==> src/rtl/gate_2x2_sched_if.sv <==
// Job/result handshake bundle for the 2x2 gate scheduler.
// master = job producer / result consumer, slave = the scheduler.
interface gate_2x2_sched_if #(
  parameter int IN_BITS  = 37,
  parameter int OUT_BITS = 38
);
  localparam int RES_BITS = OUT_BITS + 1;

  logic                  in_valid;
  logic                  in_ready;
  logic [8*IN_BITS-1:0]  gate;
  logic [4*IN_BITS-1:0]  amp;
  logic                  out_valid;
  logic                  out_ready;
  logic [4*RES_BITS-1:0] result;

  modport master (
    output in_valid, gate, amp, out_ready,
    input  in_ready, out_valid, result
  );

  modport slave (
    input  in_valid, gate, amp, out_ready,
    output in_ready, out_valid, result
  );
endinterface

==> src/rtl/gate_2x2_sched.sv <==
// 2x2 complex gate applied to an amplitude pair, time-multiplexed over one
// shared external complex multiplier: four products, one per cycle, summed
// into two wrap-around accumulators.
module gate_2x2_sched #(
  parameter int IN_BITS  = 37,
  parameter int OUT_BITS = 38
) (
  input  logic                       clk,
  input  logic                       rst_n,
  gate_2x2_sched_if.slave            io,
  output logic [IN_BITS-1:0]         mul_x_re,
  output logic [IN_BITS-1:0]         mul_x_im,
  output logic [IN_BITS-1:0]         mul_y_re,
  output logic [IN_BITS-1:0]         mul_y_im,
  input  logic signed [OUT_BITS-1:0] mul_out_re,
  input  logic signed [OUT_BITS-1:0] mul_out_im,
  output logic                       busy
);
  localparam int RES_BITS = OUT_BITS + 1;

  typedef enum logic [2:0] {IDLE, MUL0, MUL1, MUL2, MUL3, DONE} state_t;

  state_t                      state;
  logic [8*IN_BITS-1:0]        g_q;
  logic [4*IN_BITS-1:0]        a_q;
  logic signed [RES_BITS-1:0]  acc0_re, acc0_im, acc1_re, acc1_im;
  logic                        rdy_q, vld_q, busy_q;

  // one-bit sign extension of a product to accumulator width
  function automatic logic signed [RES_BITS-1:0] sx(input logic signed [OUT_BITS-1:0] p);
    return {p[OUT_BITS-1], p};
  endfunction

  // operand select: gate element on x, amplitude on y, zero outside MULn
  int  gi, ai;
  logic op_en;
  always_comb begin
    gi    = 0;
    ai    = 0;
    op_en = 1'b0;
    case (state)
      MUL0:    begin gi = 0; ai = 0; op_en = 1'b1; end
      MUL1:    begin gi = 1; ai = 1; op_en = 1'b1; end
      MUL2:    begin gi = 2; ai = 0; op_en = 1'b1; end
      MUL3:    begin gi = 3; ai = 1; op_en = 1'b1; end
      default: begin gi = 0; ai = 0; op_en = 1'b0; end
    endcase
    mul_x_re = '0;
    mul_x_im = '0;
    mul_y_re = '0;
    mul_y_im = '0;
    if (op_en) begin
      mul_x_re = g_q[(2*gi)*IN_BITS   +: IN_BITS];
      mul_x_im = g_q[(2*gi+1)*IN_BITS +: IN_BITS];
      mul_y_re = a_q[(2*ai)*IN_BITS   +: IN_BITS];
      mul_y_im = a_q[(2*ai+1)*IN_BITS +: IN_BITS];
    end
  end

  // scheduler FSM with registered handshake/status outputs and accumulators
  always_ff @(posedge clk or negedge rst_n) begin
    if (!rst_n) begin
      state   <= IDLE;
      g_q     <= '0;
      a_q     <= '0;
      acc0_re <= '0;
      acc0_im <= '0;
      acc1_re <= '0;
      acc1_im <= '0;
      rdy_q   <= 1'b1;
      vld_q   <= 1'b0;
      busy_q  <= 1'b0;
    end else begin
      case (state)
        IDLE: if (io.in_valid) begin
          g_q    <= io.gate;
          a_q    <= io.amp;
          rdy_q  <= 1'b0;
          busy_q <= 1'b1;
          state  <= MUL0;
        end
        MUL0: begin
          acc0_re <= sx(mul_out_re);
          acc0_im <= sx(mul_out_im);
          state   <= MUL1;
        end
        MUL1: begin
          acc0_re <= acc0_re + sx(mul_out_re);
          acc0_im <= acc0_im + sx(mul_out_im);
          state   <= MUL2;
        end
        MUL2: begin
          acc1_re <= sx(mul_out_re);
          acc1_im <= sx(mul_out_im);
          state   <= MUL3;
        end
        MUL3: begin
          acc1_re <= acc1_re + sx(mul_out_re);
          acc1_im <= acc1_im + sx(mul_out_im);
          vld_q   <= 1'b1;
          state   <= DONE;
        end
        DONE: if (io.out_ready) begin
          vld_q  <= 1'b0;
          busy_q <= 1'b0;
          rdy_q  <= 1'b1;
          state  <= IDLE;
        end
        default: begin
          vld_q  <= 1'b0;
          busy_q <= 1'b0;
          rdy_q  <= 1'b1;
          state  <= IDLE;
        end
      endcase
    end
  end

  assign io.in_ready  = rdy_q;
  assign io.out_valid = vld_q;
  assign io.result    = {acc1_im, acc1_re, acc0_im, acc0_re};
  assign busy         = busy_q;
endmodule

==> src/flat_wrapper.sv <==
// flat-port wrapper written by rule: the top's interface ports become plain ports
module gate_2x2_sched_flat 
#(
  parameter int IN_BITS  = 37,
  parameter int OUT_BITS = 38
)
  (clk, rst_n, mul_x_re, mul_x_im, mul_y_re, mul_y_im, mul_out_re, mul_out_im, busy, io_in_valid, io_gate, io_amp, io_out_ready, io_in_ready, io_out_valid, io_result);
  gate_2x2_sched_if #(.IN_BITS(IN_BITS), .OUT_BITS(OUT_BITS)) io_i ();
  input  logic clk;
  input  logic rst_n;
  output logic [IN_BITS-1:0] mul_x_re;
  output logic [IN_BITS-1:0] mul_x_im;
  output logic [IN_BITS-1:0] mul_y_re;
  output logic [IN_BITS-1:0] mul_y_im;
  input  logic signed [OUT_BITS-1:0] mul_out_re;
  input  logic signed [OUT_BITS-1:0] mul_out_im;
  output logic busy;
  input wire logic [$bits(io_i.in_valid)-1:0] io_in_valid;
  input wire logic [$bits(io_i.gate)-1:0] io_gate;
  input wire logic [$bits(io_i.amp)-1:0] io_amp;
  input wire logic [$bits(io_i.out_ready)-1:0] io_out_ready;
  output wire logic [$bits(io_i.in_ready)-1:0] io_in_ready;
  output wire logic [$bits(io_i.out_valid)-1:0] io_out_valid;
  output wire logic [$bits(io_i.result)-1:0] io_result;
  assign io_i.in_valid = io_in_valid;
  assign io_i.gate = io_gate;
  assign io_i.amp = io_amp;
  assign io_i.out_ready = io_out_ready;
  assign io_in_ready = io_i.in_ready;
  assign io_out_valid = io_i.out_valid;
  assign io_result = io_i.result;
  gate_2x2_sched #(.IN_BITS(IN_BITS), .OUT_BITS(OUT_BITS)) u_core (.clk(clk), .rst_n(rst_n), .io(io_i), .mul_x_re(mul_x_re), .mul_x_im(mul_x_im), .mul_y_re(mul_y_re), .mul_y_im(mul_y_im), .mul_out_re(mul_out_re), .mul_out_im(mul_out_im), .busy(busy));
endmodule
==> config.mk <==
export PLATFORM = asap7
export DESIGN_NAME = gate_2x2_sched_flat
export DESIGN_NICKNAME = d
export VERILOG_FILES = /design/src/rtl/gate_2x2_sched_if.sv /design/src/rtl/gate_2x2_sched.sv /design/src/flat_wrapper.sv
export SDC_FILE = /design/constraint.sdc
export NUM_CORES = 1
export LEC_CHECK = 0
export BUFFER_PORTS_ARGS = -buffer_cell BUFx2_ASAP7_75t_R
export CAP_MARGIN = 5
export CORE_ASPECT_RATIO = 0.9
export CORE_MARGIN = 3
export CORE_UTILIZATION = 52
export CORNER = TC
export CTS_CLUSTER_DIAMETER = 15
export CTS_CLUSTER_SIZE = 20
export DETAILED_ROUTE_END_ITERATION = 10
export GPL_ROUTABILITY_DRIVEN = 0
export PLACE_DENSITY = 0.76
export SYNTH_ARGS = -nofsm -noshare
export SYNTH_HDL_FRONTEND = slang
export SYNTH_SLANG_ARGS = --single-unit
==> constraint.sdc <==
# times in ps, capacitances in fF
create_clock -name clk -period 1220 [get_ports clk]
set_input_delay 244 -clock clk [delete_from_list [all_inputs] [get_ports clk]]
set_output_delay 244 -clock clk [all_outputs]
set_load 10 [all_outputs]
==> results of run 1 <==
cell type report:
cell class | instances | area (µm²) | share of cell area [%]
clock inverter | 3 | 1.22 | 0.170
timing repair buffer | 869 | 67.9 | 9.43
clock buffer | 40 | 11.5 | 1.59
tap | 303 | 8.84 | 1.23
tie | 606 | 26.5 | 3.68
inverter | 300 | 13.5 | 1.87
sequential | 606 | 230 | 31.9
multi-input combinational | 3401 | 361 | 50.2
cell families after synthesis:
kind of cell,after synthesis
AOI/OAI and AO/OA,1615
and+or+nand+nor,1487
buffers and inverters,620
DFF,606
xor gates and xnor gates,215
adders and majority gates,84
other,1
cell usage in the layout (no fill, tap or decap), drive strengths merged, types with 11 or more instances in the layout:
cell type / instances
BUF: 909
AO21: 765
DFFASRHQN: 606
TIEHI: 606
NOR2: 495
INV: 300
AND2: 276
OR3: 219
XNOR2: 204
NAND2: 172
AND3: 157
OA211: 139
OAI22: 130
OAI21: 110
OA21: 92
MAJ: 80
AO221: 72
OR2: 64
AO32: 61
AO222: 60
AOI21: 45
AND4: 42
AO22: 25
OR4: 23
OA22: 21
AOI211: 18
OA222: 17
NAND3: 17
AOI221: 16
AOI22: 15
OA31: 12
XOR2: 11
per-stage QoR:
stage	worst slack (ps)	utilization (%)	instances	power (mW)
2_1_floorplan	550	-	5233	4.24
3_3_place_gp	412	58.9	6077	4.80
3_5_place_dp	406	58.9	6077	4.83
4_1_cts	288	60.0	6120	5.25
5_1_grt	255	60.3	6128	5.43
6_report	279	60.3	6128	5.29
power groups by stage:
stage,Sequential (mW),Combinational [mW],Clock (mW)
floorplan,1.27,2.97,0
global placement,1.33,3.47,0
detailed placement,1.33,3.50,0
CTS,1.32,3.51,0.419
global route,1.34,3.65,0.437
finish,1.33,3.54,0.420
state kept, by name, indices dropped and copies added, names as in the netlist:
| register | count |
|---|---|
| u_core.io.in_ready | 1 |
| u_core.acc0_re | 39 |
| u_core.state | 3 |
| u_core.acc1_re | 39 |
| u_core.a_q | 148 |
| u_core.g_q | 296 |
| u_core.busy | 1 |
| u_core.io.out_valid | 1 |
| u_core.acc0_im | 39 |
| u_core.acc1_im | 39 |
per-layer routing:
metal  vias up  share of wire (%)  global-route usage (%)
M5          21                 11                    9.33
M3        4907                 41                    23.8
M7           -                  0                       0
M2       28400                 30                    30.1
M6           0               0.23                   0.208
M4         768                 18                    8.26
M1       18200                  -                       -
worst paths after layout:
path	slack (ps)	end	depth (start not counted)	startpoint
min in group asynchronous	139	u_core.acc1_im[13]	1	rst_n
setup reg to reg	492	u_core.acc0_im[33]	10	u_core.state[1]
max in group asynchronous	780	u_core.a_q[23]	4	rst_n
setup / recovery	279	mul_y_im[9]	6	u_core.state[0]
hold reg to reg	62	u_core.io.in_ready	1	u_core.io.in_ready
hold / removal	62	u_core.io.in_ready	1	u_core.io.in_ready
worst reg2reg max path, stage by stage, from the launching register on:
cell and delay (ps):
DFFASRHQNx1 69, BUFx6f 36, INVx3 123, BUFx3 81, OR3x1 47, BUFx3 36
AND2x2 77, BUFx3 77, AO32x1 108, AO21x1 23, OR4x1 39
==> flow_metrics.env, run 1 <==
export IMPL_syn_mean_instance_area_um2=0.136
export IMPL_area_growth_pct=14.7
export IMPL_ys_warn_count=1
export IMPL_min_period_over_period_pct=77.1
export IMPL_worst_hold_slack_ps=62.5
export IMPL_hold_viol_final=0
export IMPL_swShare_pct=50.2
export IMPL_synth_common_cells="AO21x1, DFFASRHQNx1, NOR2x1"
export IMPL_grt_pass1_wl_mm=29.1
export IMPL_postCtsSetupBuffers=0
export IMPL_synthAdderAreaFrac_pct=1.80
export IMPL_vias=52300
export IMPL_die_y_um=39.0
export IMPL_drcViolationCount=0
export IMPL_slew_viol_final=107
export IMPL_avgViaCountPerCell=8.54
export IMPL_die_w_um=42.6
export IMPL_cts_tree="done"
export IMPL_async_reset_ff_share_pct=100
export IMPL_nFillCells=6457
export IMPL_num_io_pins=831
export IMPL_peakVddDrop_mv=3.26
export IMPL_final_layout_size_suffix_gt1_share_pct=33.2
export IMPL_final_area_um2=721
export IMPL_status="finished with violations"
export IMPL_fp_row_count=121
export IMPL_synth_sequential_area_ratio_pct=36.6
export IMPL_postRouteAntennaNets=0
export IMPL_yosysTopAreaCell="DFFASRHQNx1"
export IMPL_grt_remaining_overflow=0
export IMPL_numPortBuffers=830
export IMPL_tightest_slew_ps=407
export IMPL_path_class="reg -> out"
export IMPL_synth_xor_area_share_pct=5.49
export IMPL_fmax_mhz=1060
export IMPL_die_area_um2=1660
export IMPL_switchingPower_mw=2.65
export IMPL_setup_violations=0
export IMPL_synth_distinct_cells=51
export IMPL_internal_power_mw=2.63
export IMPL_cts_sinks=606
export IMPL_required_ps=976
export IMPL_path_cells="BUFx6f, INVx2, NAND2x1, BUFx6f, OAI22x1, BUFx2"
export IMPL_nets=6348
export IMPL_rsz0062_at_grt="no"
export IMPL_seqPwrFrac_pct=25.1
export IMPL_min_period_ps=941
export IMPL_wl_m3_mm=8.46
export IMPL_core_area_um2=1200
export IMPL_leakagePower_nw=486
export IMPL_placed_area_um2=705
export IMPL_critPathTopFamily="buffers and inverters"
export IMPL_ys_ff_latch=606
export IMPL_cp_num_buf_inv=4
export IMPL_root_buffer="BUFx8"
export IMPL_grt_pass1_vias=44200
export IMPL_path_common_cell="BUFx6f"
export IMPL_pwr_share_comb_pct=66.9
export IMPL_track_usage_pct=14.3
export IMPL_m4_length_mm=3.86
export IMPL_synthFlopType="DFFASRHQNx1"
export IMPL_firstDrtPassIters=5
export IMPL_clockBufferDepth=3
export IMPL_synth_top_area_share_pct=36.6
export IMPL_crit_path_start_kind="flip-flop"
export IMPL_finalClockSkew_ps=11.4
export IMPL_synth_comb_area_leader="compound AO/OA/AOI/OAI gates"
export IMPL_antenna_cells=0
export IMPL_cp_arrival_ps=697
export IMPL_synth_area_top_cells="DFFASRHQNx1, AO21x1, NOR2x1"
export IMPL_wl_m2_mm=6.22
export IMPL_crit_path_end_kind="output port"
export IMPL_min_path_type="reg -> reg"
export IMPL_slowest_stage="NAND2x1"
export IMPL_ctsHoldBuffers=0
export IMPL_wl_per_cell_um=3.41
export IMPL_violations="max-slew violations"
export IMPL_drt_total_wl_mm=20.9
export IMPL_cts_buffers=36
export IMPL_power_density_nw_per_um2=7330
export IMPL_grt_start_max_net_pins=204
export IMPL_cts_clk_slew_worst_paths_ps=19
export IMPL_clk_latency_ps=104
export IMPL_yosysMostFrequentCell="AO21x1"
export IMPL_synthCells=4628
export IMPL_synth_compound_gate_area_share_pct=29.0
export IMPL_netlist_area_um2=628
export IMPL_hpwlAfterDp_mm=16.2
export IMPL_worst_path_max_fanout=110
export IMPL_maxCapViolCount=0
export IMPL_h_tree_depth=2
export IMPL_fin_setup_tns_ps=0
export IMPL_cp_slowest_stage_delay_ps=129
export IMPL_clockPowerShare_pct=7.9
export IMPL_synth_simple_gate_area_share_pct=21.2
export IMPL_max_slew_margin_rel_pct=-27.1
export IMPL_start_util_pct=52.5
export IMPL_first_iter_violations=1744
export IMPL_cts_resized_gates=0
No activity file was read; power rests on OpenSTA's default activity.
==> run 2, diff against run 1 <==
PLACE_DENSITY = 0.79   (was 0.76)
clock period = 760 ps   (was 1220 ps; I/O delays follow)
==> run 2 against run 1 <==
Compared with the run above:
- the run still ends with max-slew violations unresolved
- final area is 0.19% lower
- core utilization decreased by 0.11 points
- via count rose by 0.56%
- worst hold slack lost 8.8 ps
- die area unchanged
- register-to-register slack got worse by 290 ps
- clock-buffer cell count unchanged
- combinational power increased by 60%
- clock power up 60%
- final cell count up 0.16%
==> flow_metrics.env, run 2 (synthesized netlist as in run 1, its figures left out) <==
export IMPL_antenna_cells=0
export IMPL_leakagePower_nw=482
export IMPL_fp_row_count=121
export IMPL_seqPwrFrac_pct=25.0
export IMPL_cp_arrival_ps=569
export IMPL_fmax_mhz=1390
export IMPL_hpwlAfterDp_mm=16.1
export IMPL_wl_per_cell_um=3.40
export IMPL_grt_pass1_vias=45000
export IMPL_postRouteAntennaNets=0
export IMPL_wl_m2_mm=6.01
export IMPL_largest_register="u_core.g_q"
export IMPL_crit_path_start_kind="flip-flop"
export IMPL_num_io_pins=831
export IMPL_layout_commonest_cell="BUFx2"
export IMPL_hold_viol_final=0
export IMPL_grt_pass1_wl_mm=29.1
export IMPL_clockBufferDepth=3
export IMPL_total_power_mw=8.47
export IMPL_h_tree_depth=2
export IMPL_cts_tree="done"
export IMPL_pwr_share_comb_pct=67.1
export IMPL_track_usage_pct=14.3
export IMPL_required_ps=608
export IMPL_worst_hold_slack_ps=53.7
export IMPL_grt_remaining_overflow=0
export IMPL_clockPowerShare_pct=7.9
export IMPL_r2r_cells=8
export IMPL_power_density_nw_per_um2=11800
export IMPL_drt_total_wl_mm=20.9
export IMPL_timing_final_ws_setup_ps=38.8
export IMPL_path_class="reg -> out"
export IMPL_root_buffer="BUFx8"
export IMPL_firstDrtPassIters=4
export IMPL_nets=6358
export IMPL_switchingPower_mw=4.26
export IMPL_maxCapViolCount=0
export IMPL_rsz0062_at_grt="no"
export IMPL_start_util_pct=52.5
export IMPL_crit_start="u_core.state[2]"
export IMPL_first_iter_violations=1957
export IMPL_worst_path_max_fanout=52
export IMPL_rr_startpoint="u_core.state[2]"
export IMPL_cts_buffers=36
export IMPL_internal_power_mw=4.21
export IMPL_final_cell_mix="BUFx2, AO21x1, DFFASRHQNx1, TIEHIx1, NOR2x1"
export IMPL_grt_start_max_net_pins=123
export IMPL_tightest_slew_ps=330
export IMPL_finalClockSkew_ps=12.6
export IMPL_ctsHoldBuffers=0
export IMPL_r2r_end="u_core.acc0_im[33]"
export IMPL_slew_viol_final=31
export IMPL_violations="max-slew violations"
export IMPL_die_area_um2=1660
export IMPL_crit_path_end_kind="output port"
export IMPL_min_path_type="in -> async"
export IMPL_swShare_pct=50.2
export IMPL_rrSetupSlack_ps=202
export IMPL_clk_latency_ps=103
export IMPL_min_period_ps=721
export IMPL_setup_violations=0
export IMPL_reg_top3="u_core.g_q x296, u_core.a_q x148"
export IMPL_fin_setup_tns_ps=0
export IMPL_numPortBuffers=830
export IMPL_top_layer_used="M6"
export IMPL_final_area_um2=719
export IMPL_vias=52600
export IMPL_largest_reg_flops=296
export IMPL_min_period_over_period_pct=94.9
export IMPL_max_slew_margin_rel_pct=-2.99
export IMPL_cts_clk_slew_worst_paths_ps=17
export IMPL_dp_slack_ps=128
export IMPL_area_growth_pct=14.5
export IMPL_final_layout_size_suffix_gt1_share_pct=33.3
export IMPL_die_w_um=42.6
export IMPL_drcViolationCount=0
export IMPL_wl_m3_mm=8.58
export IMPL_status="finished with violations"
export IMPL_core_area_um2=1200
export IMPL_avgViaCountPerCell=8.57
export IMPL_placed_area_um2=706
export IMPL_die_y_um=39.0
export IMPL_cts_sinks=606
export IMPL_m4_length_mm=3.95
export IMPL_peakVddDrop_mv=5.37
## run 2: cell count changes in the layout (fill, tap and decap cells not counted), moves of 2 or more
| cell | previous run | this run |
|---|---|---|
| BUFx24 | 7 | 1 |
| BUFx3 | 15 | 28 |
| CKINVDCx16 | 2 | 0 |
| BUFx6f | 11 | 15 |
## run 2: area by class of cell
class | count | area [µm²]
clock buffers | 40 | 11.5
fillers | 6282 | 477
tie cells | 606 | 26.5
flip-flops and latches | 606 | 230
multi-input cells | 3401 | 362
repair buffers | 879 | 66.7
inverters | 300 | 13.5
well taps | 303 | 8.84
clock inverters | 3 | 1.08
## run 2: how the worst max path moves through the flow
stage	to
2_1_floorplan	u_core.acc1_im[30]
6_report	mul_y_im[6]
4_1_cts	mul_x_im[6]
5_1_grt	mul_x_im[13]
3_3_place_gp	u_core.acc1_im[30]
3_5_place_dp	u_core.acc1_im[30]
## run 2: critical path: stages, from the launching register on
cell and delay [ps]:
DFFASRHQNx1 111, INVx3 71, OR3x1 58, AND2x2 34, BUFx6f 30, OAI22x1 41
BUFx2 49
## run 2: through the flow
stage | util [%] | instances
2_1_floorplan | - | 5233
3_3_place_gp | 59.0 | 6094
3_5_place_dp | 59.0 | 6094
4_1_cts | 60.1 | 6137
5_1_grt | 60.1 | 6138
6_report | 60.1 | 6138
## run 2: power by group through the flow
stage | clock network (mW) | registers [mW] | logic (mW)
finish | 0.670 | 2.12 | 5.68
global route | 0.700 | 2.14 | 5.87
CTS | 0.672 | 2.11 | 5.65
detailed placement | 0 | 2.12 | 5.64
global placement | 0 | 2.12 | 5.59
floorplan | 0 | 2.04 | 4.77
## run 2: routing by layer
metal / vias to the layer above / global-route usage, %
M7: - / 0
M6: 0 / 0
M5: 14 / 9.36
M4: 779 / 8.28
M3: 5064 / 24.2
M2: 28500 / 29.6
M1: 18200 / -
## run 2: what timing repair did
action,4_1_cts,5_1_grt
gates resized for setup,0,1
endpoints found under the setup margin,0,2
setup buffers,0,0
==> run 3, diff against run 2 <==
RECOVER_POWER = 25   (was not set)
==> run 3 against run 2 <==
Compared with the run above:
- the run ends with max-capacitance violations, max-slew violations unresolved
- final cell count did not move
- non-clock buffer count did not move
- worst setup slack improved by 3.5 ps
- largest cell class unchanged
==> flow_metrics.env, run 3 (synthesized netlist as in run 1, its figures left out) <==
export IMPL_grt_pass1_vias=45000
export IMPL_root_buffer="BUFx8"
export IMPL_final_area_um2=719
export IMPL_crit_path_start_kind="flip-flop"
export IMPL_nets=6358
export IMPL_r2r_cells=8
export IMPL_area_growth_pct=14.4
export IMPL_postCtsSetupBuffers=0
export IMPL_clk_latency_ps=104
export IMPL_rsz0062_at_grt="no"
export IMPL_drt_total_wl_mm=20.9
export IMPL_vias=52600
export IMPL_hpwlAfterDp_mm=16.1
export IMPL_antenna_cells=0
export IMPL_reg_top3="u_core.g_q x296, u_core.a_q x148"
export IMPL_firstDrtPassIters=5
export IMPL_clockBufferDepth=3
export IMPL_worst_hold_slack_ps=64.3
export IMPL_rr_startpoint="u_core.state[2]"
export IMPL_cp_arrival_ps=566
export IMPL_first_iter_violations=1992
export IMPL_cts_clk_slew_worst_paths_ps=15
export IMPL_min_period_over_period_pct=94.4
export IMPL_violations="max-capacitance violations, max-slew violations"
export IMPL_layout_commonest_cell="BUFx2"
export IMPL_min_path_type="reg -> reg"
export IMPL_numPortBuffers=830
export IMPL_largest_register="u_core.g_q"
export IMPL_min_period_ps=718
export IMPL_cts_buffers=36
export IMPL_die_y_um=39.0
export IMPL_hold_viol_final=0
export IMPL_core_area_um2=1200
export IMPL_maxCapViolCount=1
export IMPL_fmax_mhz=1390
export IMPL_placed_cells=6094
export IMPL_peakVddDrop_mv=5.38
export IMPL_final_cells=6138
export IMPL_track_usage_pct=14.3
export IMPL_cts_sinks=606
export IMPL_cts_resized_gates=0
export IMPL_postRouteAntennaNets=0
export IMPL_avgViaCountPerCell=8.56
export IMPL_nFillCells=6288
export IMPL_fin_setup_tns_ps=0
export IMPL_crit_path_end_kind="output port"
export IMPL_largest_reg_flops=296
export IMPL_max_slew_margin_rel_pct=-61.5
export IMPL_m4_length_mm=3.87
export IMPL_drcViolationCount=0
export IMPL_required_ps=608
export IMPL_start_util_pct=52.5
export IMPL_power_density_nw_per_um2=11800
export IMPL_die_area_um2=1660
export IMPL_hold_depth=1
export IMPL_crit_start="u_core.state[2]"
export IMPL_placed_area_um2=706
export IMPL_fp_row_count=121
export IMPL_wl_m3_mm=8.58
export IMPL_worst_path_max_fanout=27
export IMPL_tightest_slew_ps=517
export IMPL_grt_start_max_net_pins=123
export IMPL_grt_pass1_wl_mm=29.1
export IMPL_ctsHoldBuffers=0
export IMPL_status="finished with violations"
export IMPL_setup_violations=0
export IMPL_num_io_pins=831
export IMPL_cts_tree="done"
export IMPL_slew_viol_final=292
export IMPL_path_class="reg -> out"
export IMPL_finalClockSkew_ps=11.7
export IMPL_leakagePower_nw=481
export IMPL_wl_per_cell_um=3.40
export IMPL_grt_remaining_overflow=0
export IMPL_wl_m2_mm=6.09
export IMPL_die_w_um=42.6
export IMPL_h_tree_depth=2
export IMPL_final_layout_size_suffix_gt1_share_pct=33.3
export IMPL_min_from="u_core.io.in_ready"
export IMPL_final_cell_mix="BUFx2, AO21x1, DFFASRHQNx1, TIEHIx1, NOR2x1"
[run 3: changes by cell type in the layout (fill, tap and decap cells not counted)]
cell | before | now
BUFx2 | 831 | 841
BUFx8 | 7 | 6
BUFx6f | 15 | 11
BUFx3 | 28 | 23
[run 3: power breakdown]
group / total [mW] / internal (mW) / leakage, nW / switching, mW
Combinational: 5.68 / 2.25 / 358 / 3.43
Sequential: 2.12 / 1.64 / 104 / 0.484
Clock: 0.670 / 0.324 / 19.0 / 0.345
[run 3: area by class of cell]
cell class / instances / area (µm²) / share of cell area, %
clock buffers: 40 / 11.5 / 1.59
repair buffers: 879 / 66.2 / 9.21
multi-input cells: 3401 / 362 / 50.3
clock inverters: 3 / 1.08 / 0.150
flip-flops and latches: 606 / 230 / 32.0
well taps: 303 / 8.84 / 1.23
inverters: 300 / 13.5 / 1.88
tie cells: 606 / 26.5 / 3.69
[run 3: worst paths after layout]
path | end | slack [ps]
min in group asynchronous | u_core.acc0_im[15] | 109
setup / recovery | mul_x_im[13] | 42
hold / removal | u_core.io.in_ready | 64
setup reg to reg | u_core.acc0_im[33] | 209
hold reg to reg | u_core.io.in_ready | 64
max in group asynchronous | u_core.a_q[124] | 310
[run 3: worst max-delay path, cell delays in order, from the launching register on]
cell	delay, ps
DFFASRHQNx1	110
INVx3	70
OR3x1	116
OA222x2	68
OR3x1	33
OAI21x1	9
BUFx2	45
[run 3: routing by layer]
layer / up-vias / GRT usage (%) / share of wire [%]
M1: 18200 / - / -
M2: 28700 / 29.6 / 29
M3: 4894 / 24.2 / 41
M4: 766 / 8.28 / 19
M5: 16 / 9.36 / 11
M6: 0 / 0 / 0.048
M7: - / 0 / 0
[run 3: stage by stage]
stage / util (%) / power [mW] / worst slack [ps]
finish: 60.1 / 8.47 / 42.3
global route: 60.1 / 8.71 / 15.4
CTS: 60.1 / 8.43 / 14.4
detailed placement: 59.0 / 7.76 / 128
global placement: 59.0 / 7.71 / 135
floorplan: - / 6.81 / 182
